`config.mk`:
```
export PLATFORM = asap7
export DESIGN_NAME = ps2_mouse_rx_flat
export DESIGN_NICKNAME = d
export VERILOG_FILES = /design/src/rtl/ps2_mouse_rx_if.sv /design/src/rtl/ps2_mouse_rx.sv /design/src/flat_wrapper.sv
export SDC_FILE = /design/constraint.sdc
export NUM_CORES = 1
export LEC_CHECK = 0
export BUFFER_PORTS_ARGS = -buffer_cell BUFx2_ASAP7_75t_R
export CORE_ASPECT_RATIO = 0.7
export CORE_MARGIN = 3
export CORE_UTILIZATION = 55
export CORNER = TC
export DETAILED_ROUTE_END_ITERATION = 10
export HOLD_SLACK_MARGIN = 12.0
export PLACE_DENSITY = 0.75
export SLEW_MARGIN = 20
export SYNTH_ARGS = -nofsm -noshare
export SYNTH_HDL_FRONTEND = slang
export SYNTH_SLANG_ARGS = --single-unit
```
`constraint.sdc`:
```
# times in ps, capacitances in fF
create_clock -name clk -period 470 [get_ports clk]
set_input_delay 94 -clock clk [delete_from_list [all_inputs] [get_ports clk]]
set_output_delay 94 -clock clk [all_outputs]
set_load 2 [all_outputs]
```
`src/rtl/ps2_mouse_rx_if.sv`:
```
// ps2_mouse_rx_if
//   Bundles the PS/2 line inputs and the decoded cursor outputs of
//   ps2_mouse_rx.
//   master : the receiver (samples the PS/2 lines, drives the decoded outputs)
//   slave  : the environment (drives the PS/2 lines, consumes the outputs)
//   Signals:
//     ps2_clk, ps2_data  raw asynchronous PS/2 lines
//     delta_x, delta_y   5-bit two's-complement steps (+right / +down)
//     clk_cursor         one-cycle strobe per valid packet
//     prev_clk_cursor    clk_cursor delayed by one clk
//     btn_left/right     button state from the last valid packet
//     pkt_err            one-cycle strobe on framing/parity/timeout error
`timescale 1ns/1ps
interface ps2_mouse_rx_if;
    logic       ps2_clk;
    logic       ps2_data;
    logic [4:0] delta_x;
    logic [4:0] delta_y;
    logic       clk_cursor;
    logic       prev_clk_cursor;
    logic       btn_left;
    logic       btn_right;
    logic       pkt_err;

    modport master (
        input  ps2_clk, ps2_data,
        output delta_x, delta_y, clk_cursor, prev_clk_cursor,
               btn_left, btn_right, pkt_err
    );

    modport slave (
        output ps2_clk, ps2_data,
        input  delta_x, delta_y, clk_cursor, prev_clk_cursor,
               btn_left, btn_right, pkt_err
    );
endinterface

```
`src/rtl/ps2_mouse_rx.sv`:
```
// ps2_mouse_rx
//   Receives the PS/2 mouse stream, assembles 3-byte movement packets and
//   turns each into scaled, saturated 5-bit per-axis deltas in screen
//   orientation, plus the clk_cursor / prev_clk_cursor strobe pair used by
//   the downstream cursor mover.
//   Ports:
//     clk    system clock
//     clr_n  asynchronous active-low reset
//     bus    ps2_mouse_rx_if.master (PS/2 lines in, decoded outputs out)
//   Parameters:
//     SHIFT           arithmetic right shift on raw counts (speed divider)
//     TIMEOUT_CYCLES  clk cycles without a ps2_clk fall before a frame is dropped
//     SYNC_STAGES     synchroniser depth on ps2_clk / ps2_data
`timescale 1ns/1ps
module ps2_mouse_rx #(
    parameter int SHIFT          = 2,
    parameter int TIMEOUT_CYCLES = 100000,
    parameter int SYNC_STAGES    = 2
) (
    input logic           clk,
    input logic           clr_n,
    ps2_mouse_rx_if.master bus
);

    localparam int TO_W = $clog2(TIMEOUT_CYCLES + 1);

    typedef enum logic [1:0] {S_IDLE, S_DATA, S_PARITY, S_STOP} state_t;

    // Raw 9-bit count -> 11-bit signed in screen orientation. Negating first
    // keeps -(-256) = +256 representable; overflow forces full scale by the
    // post-orientation sign.
    function automatic logic signed [10:0] orient(input logic       sign,
                                                  input logic [7:0] low,
                                                  input logic       ovf,
                                                  input logic       flip);
        logic signed [10:0] v;
        v = signed'({{3{sign}}, low});
        if (flip)
            v = -v;
        if (ovf)
            v = v[10] ? 11'sb100_0000_0000 : 11'sb011_1111_1111;
        return v;
    endfunction

    function automatic logic signed [4:0] scale_sat(input logic signed [10:0] v);
        logic signed [10:0] s;
        s = v >>> SHIFT;
        if (s > 11'sd15)
            return 5'sd15;
        else if (s < -11'sd16)
            return -5'sd16;
        else
            return signed'(s[4:0]);
    endfunction

    // ---------------------------------------------------------------
    // Input synchronisers and falling-edge detect
    // ---------------------------------------------------------------
    logic [SYNC_STAGES-1:0] clk_sync;
    logic [SYNC_STAGES-1:0] data_sync;
    logic                   clk_prev;
    logic                   clk_s;
    logic                   bit_in;
    logic                   fall;

    // Lines idle high, so the chain resets to 1 to avoid a false edge.
    always_ff @(posedge clk or negedge clr_n) begin
        if (!clr_n) begin
            clk_sync  <= '1;
            data_sync <= '1;
            clk_prev  <= 1'b1;
        end else begin
            clk_sync[0]  <= bus.ps2_clk;
            data_sync[0] <= bus.ps2_data;
            for (int i = 1; i < SYNC_STAGES; i++) begin
                clk_sync[i]  <= clk_sync[i-1];
                data_sync[i] <= data_sync[i-1];
            end
            clk_prev <= clk_s;
        end
    end

    assign clk_s  = clk_sync[SYNC_STAGES-1];
    assign bit_in = data_sync[SYNC_STAGES-1];
    assign fall   = clk_prev & ~clk_s;

    // ---------------------------------------------------------------
    // Bit FSM: state register / next state / strobes
    // ---------------------------------------------------------------
    state_t          state;
    state_t          state_nxt;
    logic [2:0]      bitcnt;
    logic [TO_W-1:0] to_cnt;
    logic [7:0]      shift_reg;
    logic            parity_bit;
    logic [1:0]      byte_idx;
    logic            timeout;
    logic            parity_ok;
    logic            byte_ok;
    logic            frame_err;
    logic            pkt_done;

    assign timeout   = (state != S_IDLE) && !fall &&
                       (to_cnt == TO_W'(TIMEOUT_CYCLES - 1));
    assign parity_ok = ^{shift_reg, parity_bit};

    always_ff @(posedge clk or negedge clr_n) begin
        if (!clr_n)
            state <= S_IDLE;
        else
            state <= state_nxt;
    end

    always_comb begin
        state_nxt = state;
        if (timeout) begin
            state_nxt = S_IDLE;
        end else if (fall) begin
            case (state)
                S_IDLE:   if (!bit_in) state_nxt = S_DATA;
                S_DATA:   if (bitcnt == 3'd7) state_nxt = S_PARITY;
                S_PARITY: state_nxt = S_STOP;
                S_STOP:   state_nxt = S_IDLE;
                default:  state_nxt = S_IDLE;
            endcase
        end
    end

    always_comb begin
        byte_ok   = 1'b0;
        frame_err = 1'b0;
        pkt_done  = 1'b0;
        if (state == S_STOP && fall) begin
            byte_ok   = bit_in & parity_ok;
            frame_err = ~(bit_in & parity_ok);
        end
        pkt_done = byte_ok && (byte_idx == 2'd2);
    end

    // Bit counter, inactivity counter and byte index are control state.
    always_ff @(posedge clk or negedge clr_n) begin
        if (!clr_n) begin
            bitcnt   <= '0;
            to_cnt   <= '0;
            byte_idx <= '0;
        end else begin
            if (state == S_IDLE || fall)
                to_cnt <= '0;
            else
                to_cnt <= to_cnt + 1'b1;

            if (state == S_IDLE)
                bitcnt <= '0;
            else if (state == S_DATA && fall)
                bitcnt <= bitcnt + 1'b1;

            if (timeout || frame_err) begin
                byte_idx <= '0;
            end else if (byte_ok) begin
                case (byte_idx)
                    // A header without bit3 set is a misaligned byte: stay
                    // at index 0 until a plausible header appears.
                    2'd0:    byte_idx <= shift_reg[3] ? 2'd1 : 2'd0;
                    2'd1:    byte_idx <= 2'd2;
                    default: byte_idx <= 2'd0;
                endcase
            end
        end
    end

    // ---------------------------------------------------------------
    // Byte capture (data path, not reset)
    // ---------------------------------------------------------------
    logic       hdr_l, hdr_r, hdr_xs, hdr_ys, hdr_xo, hdr_yo;
    logic [7:0] byte1;

    always_ff @(posedge clk) begin
        if (state == S_DATA && fall)
            shift_reg <= {bit_in, shift_reg[7:1]};
        if (state == S_PARITY && fall)
            parity_bit <= bit_in;
        if (byte_ok && byte_idx == 2'd0) begin
            hdr_l  <= shift_reg[0];
            hdr_r  <= shift_reg[1];
            hdr_xs <= shift_reg[4];
            hdr_ys <= shift_reg[5];
            hdr_xo <= shift_reg[6];
            hdr_yo <= shift_reg[7];
        end
        if (byte_ok && byte_idx == 2'd1)
            byte1 <= shift_reg;
    end

    // ---------------------------------------------------------------
    // Stage p0: delta arithmetic on byte-2 completion (shift_reg = byte 2)
    // ---------------------------------------------------------------
    logic signed [4:0] dx_p0;
    logic signed [4:0] dy_p0;
    logic              vld_p0;

    assign dx_p0  = scale_sat(orient(hdr_xs, byte1,     hdr_xo, 1'b0));
    assign dy_p0  = scale_sat(orient(hdr_ys, shift_reg, hdr_yo, 1'b1));
    assign vld_p0 = pkt_done;

    // ---------------------------------------------------------------
    // Stage p1: registered outputs and strobes
    // ---------------------------------------------------------------
    always_ff @(posedge clk or negedge clr_n) begin
        if (!clr_n) begin
            bus.delta_x         <= '0;
            bus.delta_y         <= '0;
            bus.btn_left        <= 1'b0;
            bus.btn_right       <= 1'b0;
            bus.clk_cursor      <= 1'b0;
            bus.prev_clk_cursor <= 1'b0;
            bus.pkt_err         <= 1'b0;
        end else begin
            if (vld_p0) begin
                bus.delta_x   <= dx_p0;
                bus.delta_y   <= dy_p0;
                bus.btn_left  <= hdr_l;
                bus.btn_right <= hdr_r;
            end
            bus.clk_cursor      <= vld_p0;
            bus.prev_clk_cursor <= bus.clk_cursor;
            // Errors come from a failed STOP sample or a timeout; neither
            // can coincide with a good byte-2 STOP sample.
            bus.pkt_err         <= frame_err | timeout;
        end
    end

endmodule

```
`src/flat_wrapper.sv`:
```
// flat-port wrapper written by rule: the top's interface ports become plain ports
module ps2_mouse_rx_flat 
#(
    parameter int SHIFT          = 2,
    parameter int TIMEOUT_CYCLES = 100000,
    parameter int SYNC_STAGES    = 2
)
  (clk, clr_n, bus_ps2_clk, bus_ps2_data, bus_delta_x, bus_delta_y, bus_clk_cursor, bus_prev_clk_cursor, bus_btn_left, bus_btn_right, bus_pkt_err);
  ps2_mouse_rx_if bus_i ();
  input logic clk;
  input logic clr_n;
  input wire logic [$bits(bus_i.ps2_clk)-1:0] bus_ps2_clk;
  input wire logic [$bits(bus_i.ps2_data)-1:0] bus_ps2_data;
  output wire logic [$bits(bus_i.delta_x)-1:0] bus_delta_x;
  output wire logic [$bits(bus_i.delta_y)-1:0] bus_delta_y;
  output wire logic [$bits(bus_i.clk_cursor)-1:0] bus_clk_cursor;
  output wire logic [$bits(bus_i.prev_clk_cursor)-1:0] bus_prev_clk_cursor;
  output wire logic [$bits(bus_i.btn_left)-1:0] bus_btn_left;
  output wire logic [$bits(bus_i.btn_right)-1:0] bus_btn_right;
  output wire logic [$bits(bus_i.pkt_err)-1:0] bus_pkt_err;
  assign bus_i.ps2_clk = bus_ps2_clk;
  assign bus_i.ps2_data = bus_ps2_data;
  assign bus_delta_x = bus_i.delta_x;
  assign bus_delta_y = bus_i.delta_y;
  assign bus_clk_cursor = bus_i.clk_cursor;
  assign bus_prev_clk_cursor = bus_i.prev_clk_cursor;
  assign bus_btn_left = bus_i.btn_left;
  assign bus_btn_right = bus_i.btn_right;
  assign bus_pkt_err = bus_i.pkt_err;
  ps2_mouse_rx #(.SHIFT(SHIFT), .TIMEOUT_CYCLES(TIMEOUT_CYCLES), .SYNC_STAGES(SYNC_STAGES)) u_core (.clk(clk), .clr_n(clr_n), .bus(bus_i));
endmodule
```
==> out/qor.csv, run 1 <==
metric,value,unit
cts_hold_buf,0,
start_util,58.3,%
worst_path_most_repeated_cell,XNOR2x2,
multiInputGateArea,20.7,um2
hold_depth,1,
setup_viol_count_final,0,
overflow,0,
dpl.cell_count,409,
m3WireLength,332,um
cts_resized,0,
dp.final_hpwl,572,um
nets,370,
ys_types,28,
vias,3005,
vias_per_cell,7.07,
finalHoldViolCount,0,
final_cell_mix,"44 x DFFASRHQNx1, 44 x TIEHIx1, 32 x INVx1",
crit_cells,6,
rsz0062_at_grt,no,
place_congestion,0.579,
ys_ff_latch,65,
p_seq_share,38.6,%
antenna_left,0,
avgRoutedWirePerCell,1.80,um
dieArea,233,um2
p_switching,0.000217,W
power.share.clock,22.8,%
gr-usage-all-layers,4.13,%
htreeDepth,3,
remaining_drc_errors,0,
final_cells,425,
pwr-share-comb,38.6,%
portBuffers,18,
clkSinkCount,65,
fillers,416,
synth.cell_area,46.6,um2
seq_area_frac_synth,49.0,%
final_util,64.6,%
first_global_vias,2640,
n_antenna_cell,0,
critPathMaxStageDelay,84,ps
status,finished clean,
tightest_slew,207,ps
worstPathCellList,XNOR2x2 -> XNOR2x2 -> XNOR2x2 -> XNOR2x2 -> AND4x1 -> OA21x2,
p_leak,39.1,nW
fin_tns_setup,0,ps
maxCapViolCount,0,
fin_skew,4.26,ps
slowest_stage,DFFHQNx1,
critPathLaunchType,flip-flop,
p_sw_share,39.8,%
syn_area_per_cell,0.148,um2
internal-power,0.000328,W
cp_max_fo,13,
die_h,13.7,um
die_w,17.0,um
power_density,10600,nW/um2
relSlewSlack,35.2,%
grt_max_degree,45,
finalMaxSlewViolations,0,
arrival,425,ps
max-vdd-ir-drop,0.00422,V
postCtsSetupBuffers,0,
cts_tree,built,
hp-class,in -> reg,
drive_above_1_share,24.8,%
core_area,79.9,um2
io_pins,19,
worstPathRequired,513,ps
dr.first_iter.drc_count,160,
cts_root_buf,BUFx4,
cp.buffers_inverters,0,
area_growth,10.9,%
m4_wirelength,79,um
dr.pass1.iters,4,
synth_cells,314,
clk_latency,62,ps
path_clk_slew,20,ps
cts_buffer_depth,2,
r2r_slack,88,ps
grt_pass1_wl,1.29,mm
cp-end-kind,flip-flop,
layout.area.seq,22.8,um2
routedLengthm2,340,um
cp_top_family,XOR/XNOR gates,
largest_reg_flops,17,
period_needed,382,ps
cts_buffers,9,
r2r_cells,6,
clock.fmax,2620,MHz
critPathKind,reg -> reg,
placementRows,27,
routed_wl,767,um
synth_warnings,1,
finalCritPeriodShare,81.3,%
final cells by class:
class | instances | area share [%]
Sequential cell | 65 | 44.2
Multi-Input combinational cell | 196 | 40.2
Tie cell | 44 | 3.73
Clock buffer | 15 | 3.47
Tap cell | 54 | 3.05
Inverter | 32 | 2.71
Timing Repair Buffer | 18 | 2.54
Clock inverter | 1 | 0.141
logic make-up after synthesis:
group,count (synthesis),synth area share (%)
AOI/OAI and AO/OA,69,16.7
xor gates and xnor gates,14,4.82
buffers and inverters,52,6.36
DFF,65,49.0
other,1,0.0940
and+or+nand+nor,113,23.0
through the flow:
stage	total power (W)	instance area (um2)	setup WS (ps)	hold slack [ps]
after detailed placement	0.000424	49.8	91.1	48.1
after floorplan	0.000419	48.4	121	46.6
after global placement	0.000420	49.8	97.7	47.0
final	0.000545	51.6	88.0	32.5
after CTS	0.000546	51.6	88.9	30.1
after global routing	0.000566	51.6	77.6	26.9
synth_stat cells:
cell         number  area [um2]
AND4x1            6       0.612
OA21x2           16        1.63
BUFx6f            1       0.146
BUFx2            17        1.24
OR5x1             2       0.233
XOR2x2            4       0.642
OR3x1            13        1.14
DFFHQNx1         21        6.12
AOI21x1          26        3.03
OR4x1            15        1.53
OAI21x1          13        1.52
DFFASRHQNx1      44        16.7
AND2x2           17        1.49
OR3x2             1       0.102
AND3x2            1       0.102
NAND2x1          15        1.31
INVx1            32        1.40
XNOR2x2          10        1.60
AO21x1            6       0.525
OR2x2             5       0.437
AND5x1           15        1.75
AOI211x1          1       0.175
BUFx3             2       0.175
AND3x1           18        1.57
OA211x2           4       0.467
OAI22x1           3       0.437
NOR2x1            5       0.437
TIEHIx1           1      0.0437
final timing paths:
| kind | from | end |
|---|---|---|
| worst min-delay path | bus_ps2_data | u_core.data_sync[0] |
| worst max-delay path | u_core.shift_reg[7] | u_core.bus.delta_x[1] |
| max in group asynchronous | clr_n | u_core.data_sync[0] |
| worst max register to register | u_core.shift_reg[7] | u_core.bus.delta_x[1] |
| worst min register to register | u_core.data_sync[0] | u_core.data_sync[1] |
| min in group asynchronous | clr_n | u_core.to_cnt[15] |
power groups by stage:
stage | Clock [W] | Combinational (W) | Sequential [W]
floorplan | 0 | 0.000224 | 0.000195
global placement | 0 | 0.000206 | 0.000213
detailed placement | 0 | 0.000209 | 0.000215
CTS | 0.000126 | 0.000210 | 0.000210
global route | 0.000132 | 0.000221 | 0.000214
finish | 0.000124 | 0.000211 | 0.000210
worst reg2reg max path, stage delays in order, from the launching register on:
cell and delay (ps):
DFFHQNx1 84, XNOR2x2 47, XNOR2x2 30, XNOR2x2 37
XNOR2x2 44, AND4x1 82, OA21x2 42
routing by layer:
metal | share of wire (%) | GRT usage (%) | up-vias
M1 | - | - | 1155
M2 | 44 | 10.6 | 1671
M3 | 43 | 6.75 | 162
M4 | 10 | 1.86 | 17
M5 | 1.8 | 1.14 | 0
M6 | 0 | 0 | 0
M7 | 0 | 0 | -
Power figures use the tool's default switching activity.
==> run 2: changes to the inputs <==
Clock period 470 ps to 354 ps, I/O delays scaled along.
==> run 2 against run 1 <==
Core utilization up 1.7 points. Final area up 2.6%. Clock skew down 0.55 ps. Largest cell class unchanged. Highest routed layer unchanged.
==> out/qor.csv, run 2 (synthesis results as in run 1) <==
metric,value,unit,change
regToRegEndpoint,u_core.to_cnt[16],,was u_core.bus.delta_x[1]
vias_per_cell,7.03,,was 7.07
finalHoldViolCount,0,,unchanged
p_sw_share,40.9,%,was 39.8%
grt_max_degree,45,,unchanged
routed_wl,784,um,was 767 um
p_seq_share,35.0,%,was 38.6%
drive_above_1_share,28.1,%,was 24.8%
slowest_stage,DFFASRHQNx1,,was DFFHQNx1
cp_max_fo,5,,was 13
path_clk_slew,23,ps,was 20 ps
layout.area.seq,22.8,um2,unchanged
worstPathCellList,OR4x1 -> OR4x1 -> OR4x1 -> OR3x2 -> OAI21x1 -> AND3x2,,was XNOR2x2 -> XNOR2x2 -> XNOR2x2 -> XNOR2x2 -> AND4x1 -> OA21x2
fin_skew,3.71,ps,was 4.26 ps
nets,387,,was 370
whs_endpoint,u_core.clk_sync[0],,was u_core.data_sync[0]
die_w,17.0,um,unchanged
dp.final_hpwl,597,um,was 572 um
grt_pass1_wl,1.33,mm,was 1.29 mm
max-vdd-ir-drop,0.00562,V,was 0.00422 V
post-place-ws,14.4,ps,was 91.1 ps
start_util,58.3,%,unchanged
power.share.clock,21.0,%,was 22.8%
die_h,13.7,um,unchanged
clkSinkCount,65,,unchanged
cts_buffer_depth,2,,unchanged
setup_viol_count_final,0,,unchanged
hold_depth,2,,was 1
vias,3106,,was 3005
relSlewSlack,34.7,%,was 35.2%
first_global_vias,2737,,was 2640
clock.fmax,2890,MHz,was 2620 MHz
multiInputGateArea,20.7,um2,unchanged
remaining_drc_errors,0,,unchanged
period_needed,346,ps,was 382 ps
largest_reg_flops,17,,unchanged
r2r_cells,6,,unchanged
gr-usage-all-layers,4.20,%,was 4.13%
postCtsSetupBuffers,0,,unchanged
min-delay-start,bus_ps2_clk,,was bus_ps2_data
dr.first_iter.drc_count,102,,was 160
rsz0062_at_grt,no,,unchanged
placementRows,27,,unchanged
finalMaxSlewViolations,0,,unchanged
critPathKind,reg -> reg,,unchanged
area_growth,13.8,%,was 10.9%
cp-end-kind,flip-flop,,unchanged
p_switching,0.000307,W,was 0.000217 W
antenna_left,0,,unchanged
worst_path_most_repeated_cell,OR4x1,,was XNOR2x2
clk_latency,62,ps,about the same
p_leak,41.6,nW,was 39.1 nW
maxCapViolCount,0,,unchanged
portBuffers,18,,unchanged
dieArea,233,um2,unchanged
final_cell_mix,"44 x DFFASRHQNx1, 44 x TIEHIx1, 32 x INVx1",,unchanged
placed_cell_area,51.1,um2,was 49.8 um2
arrival,390,ps,was 425 ps
core_area,79.9,um2,unchanged
htreeDepth,3,,unchanged
overflow,0,,unchanged
worst_slack,7.57,ps,was 88.0 ps
r2r-start,u_core.to_cnt[7],,was u_core.shift_reg[7]
io_pins,19,,unchanged
worstPathRequired,398,ps,was 513 ps
power_density,14200,nW/um2,was 10600 nW/um2
hp-class,in -> reg,,unchanged
fin_tns_setup,0,ps,unchanged
cts_root_buf,BUFx4,,unchanged
critPathMaxStageDelay,71,ps,was 84 ps
final_cells,442,,was 425
dr.pass1.iters,2,,was 4
final_util,66.3,%,was 64.6%
dpl.cell_count,424,,was 409
fillers,412,,was 416
cts_resized,0,,unchanged
fin_area,53.0,um2,was 51.6 um2
n_antenna_cell,0,,unchanged
critPathLaunchType,flip-flop,,unchanged
avgRoutedWirePerCell,1.77,um,was 1.80 um
place_congestion,0.559,,was 0.579
pwr-share-comb,43.9,%,was 38.6%
cts_buffers,9,,unchanged
r2r_slack,8,ps,was 88 ps
cts_tree,built,,unchanged
status,finished clean,,unchanged
tightest_slew,209,ps,was 207 ps
finalCritPeriodShare,97.9,%,was 81.3%
internal-power,0.000444,W,was 0.000328 W
## run 2: cell type report
cell class | instances | area share, %
tie | 44 | 3.63
timing repair buffer | 35 | 5.23
sequential | 65 | 43.0
multi-input combinational | 196 | 39.2
tap | 54 | 2.97
clock buffer | 11 | 2.45
inverter | 32 | 2.64
clock inverter | 5 | 0.853
## run 2: metal layers
layer,GRT usage [%],wire [um],vias to the layer above
M1,-,-,1189
M2,10.5,327,1705
M3,7.25,356,197
M4,1.66,86,15
M5,1.09,14,0
M6,0,0,0
M7,0,0,-
## run 2: worst max path at each step
stage                                 from                 to  slack (ps)  cells past startpoint
after floorplan           u_core.to_cnt[0]  u_core.to_cnt[16]           5                      7
after global placement    u_core.to_cnt[7]  u_core.to_cnt[16]          22                      6
after detailed placement  u_core.to_cnt[7]  u_core.to_cnt[16]          14                      6
after CTS                 u_core.to_cnt[7]  u_core.to_cnt[16]          10                      6
after global routing      u_core.to_cnt[7]  u_core.to_cnt[16]           2                      6
final                     u_core.to_cnt[7]  u_core.to_cnt[16]           8                      6
## run 2: timing repair
item	CTS	global route
hold buffers	2	0
endpoints found under the setup margin	0	0
hold endpoints to repair	2	0
## run 2: critical path, delay by kind of cell (launching register included)
| kind | cells | cell delay [ps] |
|---|---|---|
| AND/OR/NAND/NOR | 5 | 240 |
| flip-flops | 1 | 71 |
| AO/OA/AOI/OAI | 1 | 15 |
## run 2: power by group through the flow
stage / combinational (W) / sequential (W) / clock (W)
after floorplan: 0.000298 / 0.000259 / 0
after global placement: 0.000323 / 0.000268 / 0
after detailed placement: 0.000327 / 0.000269 / 0
after CTS: 0.000328 / 0.000263 / 0.000160
after global routing: 0.000347 / 0.000266 / 0.000167
final: 0.000330 / 0.000263 / 0.000158
## run 2: stage by stage
| stage | power, W | hold WS (ps) |
|---|---|---|
| after detailed placement | 0.000597 | 48.6 |
| after CTS | 0.000751 | 22.0 |
| final | 0.000751 | 23.9 |
| after global placement | 0.000591 | 47.1 |
| after global routing | 0.000780 | 20.3 |
| after floorplan | 0.000557 | 44.1 |
==> run 3: changes to the inputs <==
Clock period 354 ps to 380 ps, I/O delays scaled along.
==> run 3 against run 2 <==
Wire length grew 0.77%. Register-to-register slack gained 16 ps. Total power shrank 8.4%. Clock power shrank 3%. Largest power group unchanged. Critical endpoint unchanged.
==> out/qor.csv, run 3 (synthesis results as in run 1) <==
metric,value,unit,change
endpoint,u_core.to_cnt[16],,unchanged
routed_wl,790,um,was 784 um
nets,384,,was 387
vias_per_cell,6.91,,was 7.03
cts_tree,built,,unchanged
regToRegEndpoint,u_core.to_cnt[16],,unchanged
critPathMaxStageDelay,79,ps,was 71 ps
cts_resized,0,,unchanged
postCtsSetupBuffers,0,,unchanged
fin_tns_setup,0,ps,unchanged
worstPathCellList,OR4x1 -> OR4x1 -> OR4x1 -> OR3x2 -> OAI21x1 -> AND3x2,,unchanged
antenna_left,0,,unchanged
cts_buffers,9,,unchanged
period_needed,356,ps,was 346 ps
p_sw_share,39.8,%,was 40.9%
clock.fmax,2810,MHz,was 2890 MHz
vias,3032,,was 3106
avgRoutedWirePerCell,1.80,um,was 1.77 um
crit_cells,6,,unchanged
pwr-share-comb,41.7,%,was 43.9%
arrival,400,ps,was 390 ps
clkSinkCount,65,,unchanged
dr.first_iter.drc_count,85,,was 102
power_density,13000,nW/um2,was 14200 nW/um2
gr-usage-all-layers,4.20,%,about the same
p_leak,41.2,nW,was 41.6 nW
path_clk_slew,21,ps,was 23 ps
status,finished clean,,unchanged
portBuffers,18,,unchanged
max-vdd-ir-drop,0.00767,V,was 0.00562 V
worst_slack,23.8,ps,was 7.57 ps
overflow,0,,unchanged
grt_max_degree,37,,was 45
fin_skew,4.78,ps,was 3.71 ps
finalHoldViolCount,0,,unchanged
remaining_drc_errors,0,,unchanged
cp-end-kind,flip-flop,,unchanged
cp.buffers_inverters,0,,unchanged
r2r-start,u_core.to_cnt[6],,was u_core.to_cnt[7]
internal-power,0.000414,W,was 0.000444 W
cp_top_family,simple AND/OR/NAND/NOR gates,,unchanged
worst_path_most_repeated_cell,OR4x1,,unchanged
relSlewSlack,62.8,%,was 34.7%
finalCritPeriodShare,93.7,%,was 97.9%
start_util,58.3,%,unchanged
worstPathRequired,424,ps,was 398 ps
rsz0062_at_grt,no,,unchanged
dp.final_hpwl,595,um,was 597 um
post-place-ws,29.2,ps,was 14.4 ps
cts_buffer_depth,2,,unchanged
p_switching,0.000274,W,was 0.000307 W
placementRows,27,,unchanged
cts_hold_buf,3,,was 2
final_cell_mix,"44 x DFFASRHQNx1, 44 x TIEHIx1, 32 x INVx1",,unchanged
grt_pass1_wl,1.31,mm,was 1.33 mm
hp-class,in -> async,,was in -> reg
final_util,66.1,%,was 66.3%
setup_viol_count_final,0,,unchanged
io_pins,19,,unchanged
core_area,79.9,um2,unchanged
slowest_stage,DFFASRHQNx1,,unchanged
cts_root_buf,BUFx4,,unchanged
finalMaxSlewViolations,0,,unchanged
drive_above_1_share,27.5,%,was 28.1%
first_global_vias,2698,,was 2737
r2r_cells,6,,unchanged
dr.pass1.iters,4,,was 2
largest_reg_flops,17,,unchanged
place_congestion,0.570,,was 0.559
p_seq_share,35.9,%,was 35.0%
n_antenna_cell,0,,unchanged
die_h,13.7,um,unchanged
maxCapViolCount,0,,unchanged
area_growth,13.4,%,was 13.8%
dieArea,233,um2,unchanged
clk_latency,63,ps,was 62 ps
cp_max_fo,5,,unchanged
critPathKind,reg -> reg,,unchanged
power.share.clock,22.4,%,was 21.0%
cp-startpoint,u_core.to_cnt[6],,was u_core.to_cnt[7]
htreeDepth,3,,unchanged
r2r_slack,24,ps,was 8 ps
die_w,17.0,um,unchanged
tightest_slew,119,ps,was 209 ps
critPathLaunchType,flip-flop,,unchanged
==> run 3: power groups by stage <==
stage	Clock [W]	Sequential (W)	Combinational, W
after CTS	0.000156	0.000246	0.000285
final	0.000154	0.000246	0.000287
after global placement	0	0.000250	0.000281
after detailed placement	0	0.000252	0.000284
after floorplan	0	0.000241	0.000277
after global routing	0.000162	0.000249	0.000302
==> run 3: area by class of cell <==
type                    count  area [um2]
repair buffers             32        2.49
tie cells                  44        1.92
clock buffers              15        1.78
multi-input cells         196        20.7
well taps                  54        1.57
fillers                   421        27.1
flip-flops and latches     65        22.8
inverters                  32        1.40
clock inverters             1      0.0729
==> run 3: metal layers <==
layer	vias up	GRT usage [%]	wire length, um
M1	1183	-	-
M2	1670	10.9	344
M3	161	7.02	363
M4	18	1.69	70
M5	0	1.04	12
M6	0	0	0
M7	-	0	0
==> run 3: worst min path at each step <==
stage	depth (start not counted)	endpoint	start
4_1_cts	2	u_core.bitcnt[2]	clr_n
5_1_grt	2	u_core.bitcnt[2]	clr_n
3_5_place_dp	1	u_core.clk_sync[1]	u_core.clk_sync[0]
3_3_place_gp	1	u_core.clk_sync[1]	u_core.clk_sync[0]
2_1_floorplan	1	u_core.clk_sync[1]	u_core.clk_sync[0]
6_report	2	u_core.bitcnt[2]	clr_n
==> run 3: worst register-to-register path, stage by stage, from the launching register on <==
cell,delay [ps]
DFFASRHQNx1,79
OR4x1,55
OR4x1,56
OR4x1,55
OR3x2,49
OAI21x1,15
AND3x2,29
==> run 3: stage by stage <==
| step | hold WS, ps | cell area [um2] | instances | power (W) |
|---|---|---|---|---|
| floorplan | 46.6 | 48.4 | 357 | 0.000518 |
| global placement | 47.1 | 50.7 | 420 | 0.000532 |
| detailed placement | 48.0 | 50.7 | 420 | 0.000536 |
| CTS | 22.8 | 52.8 | 439 | 0.000687 |
| global route | 22.5 | 52.8 | 439 | 0.000713 |
| finish | 24.0 | 52.8 | 439 | 0.000687 |
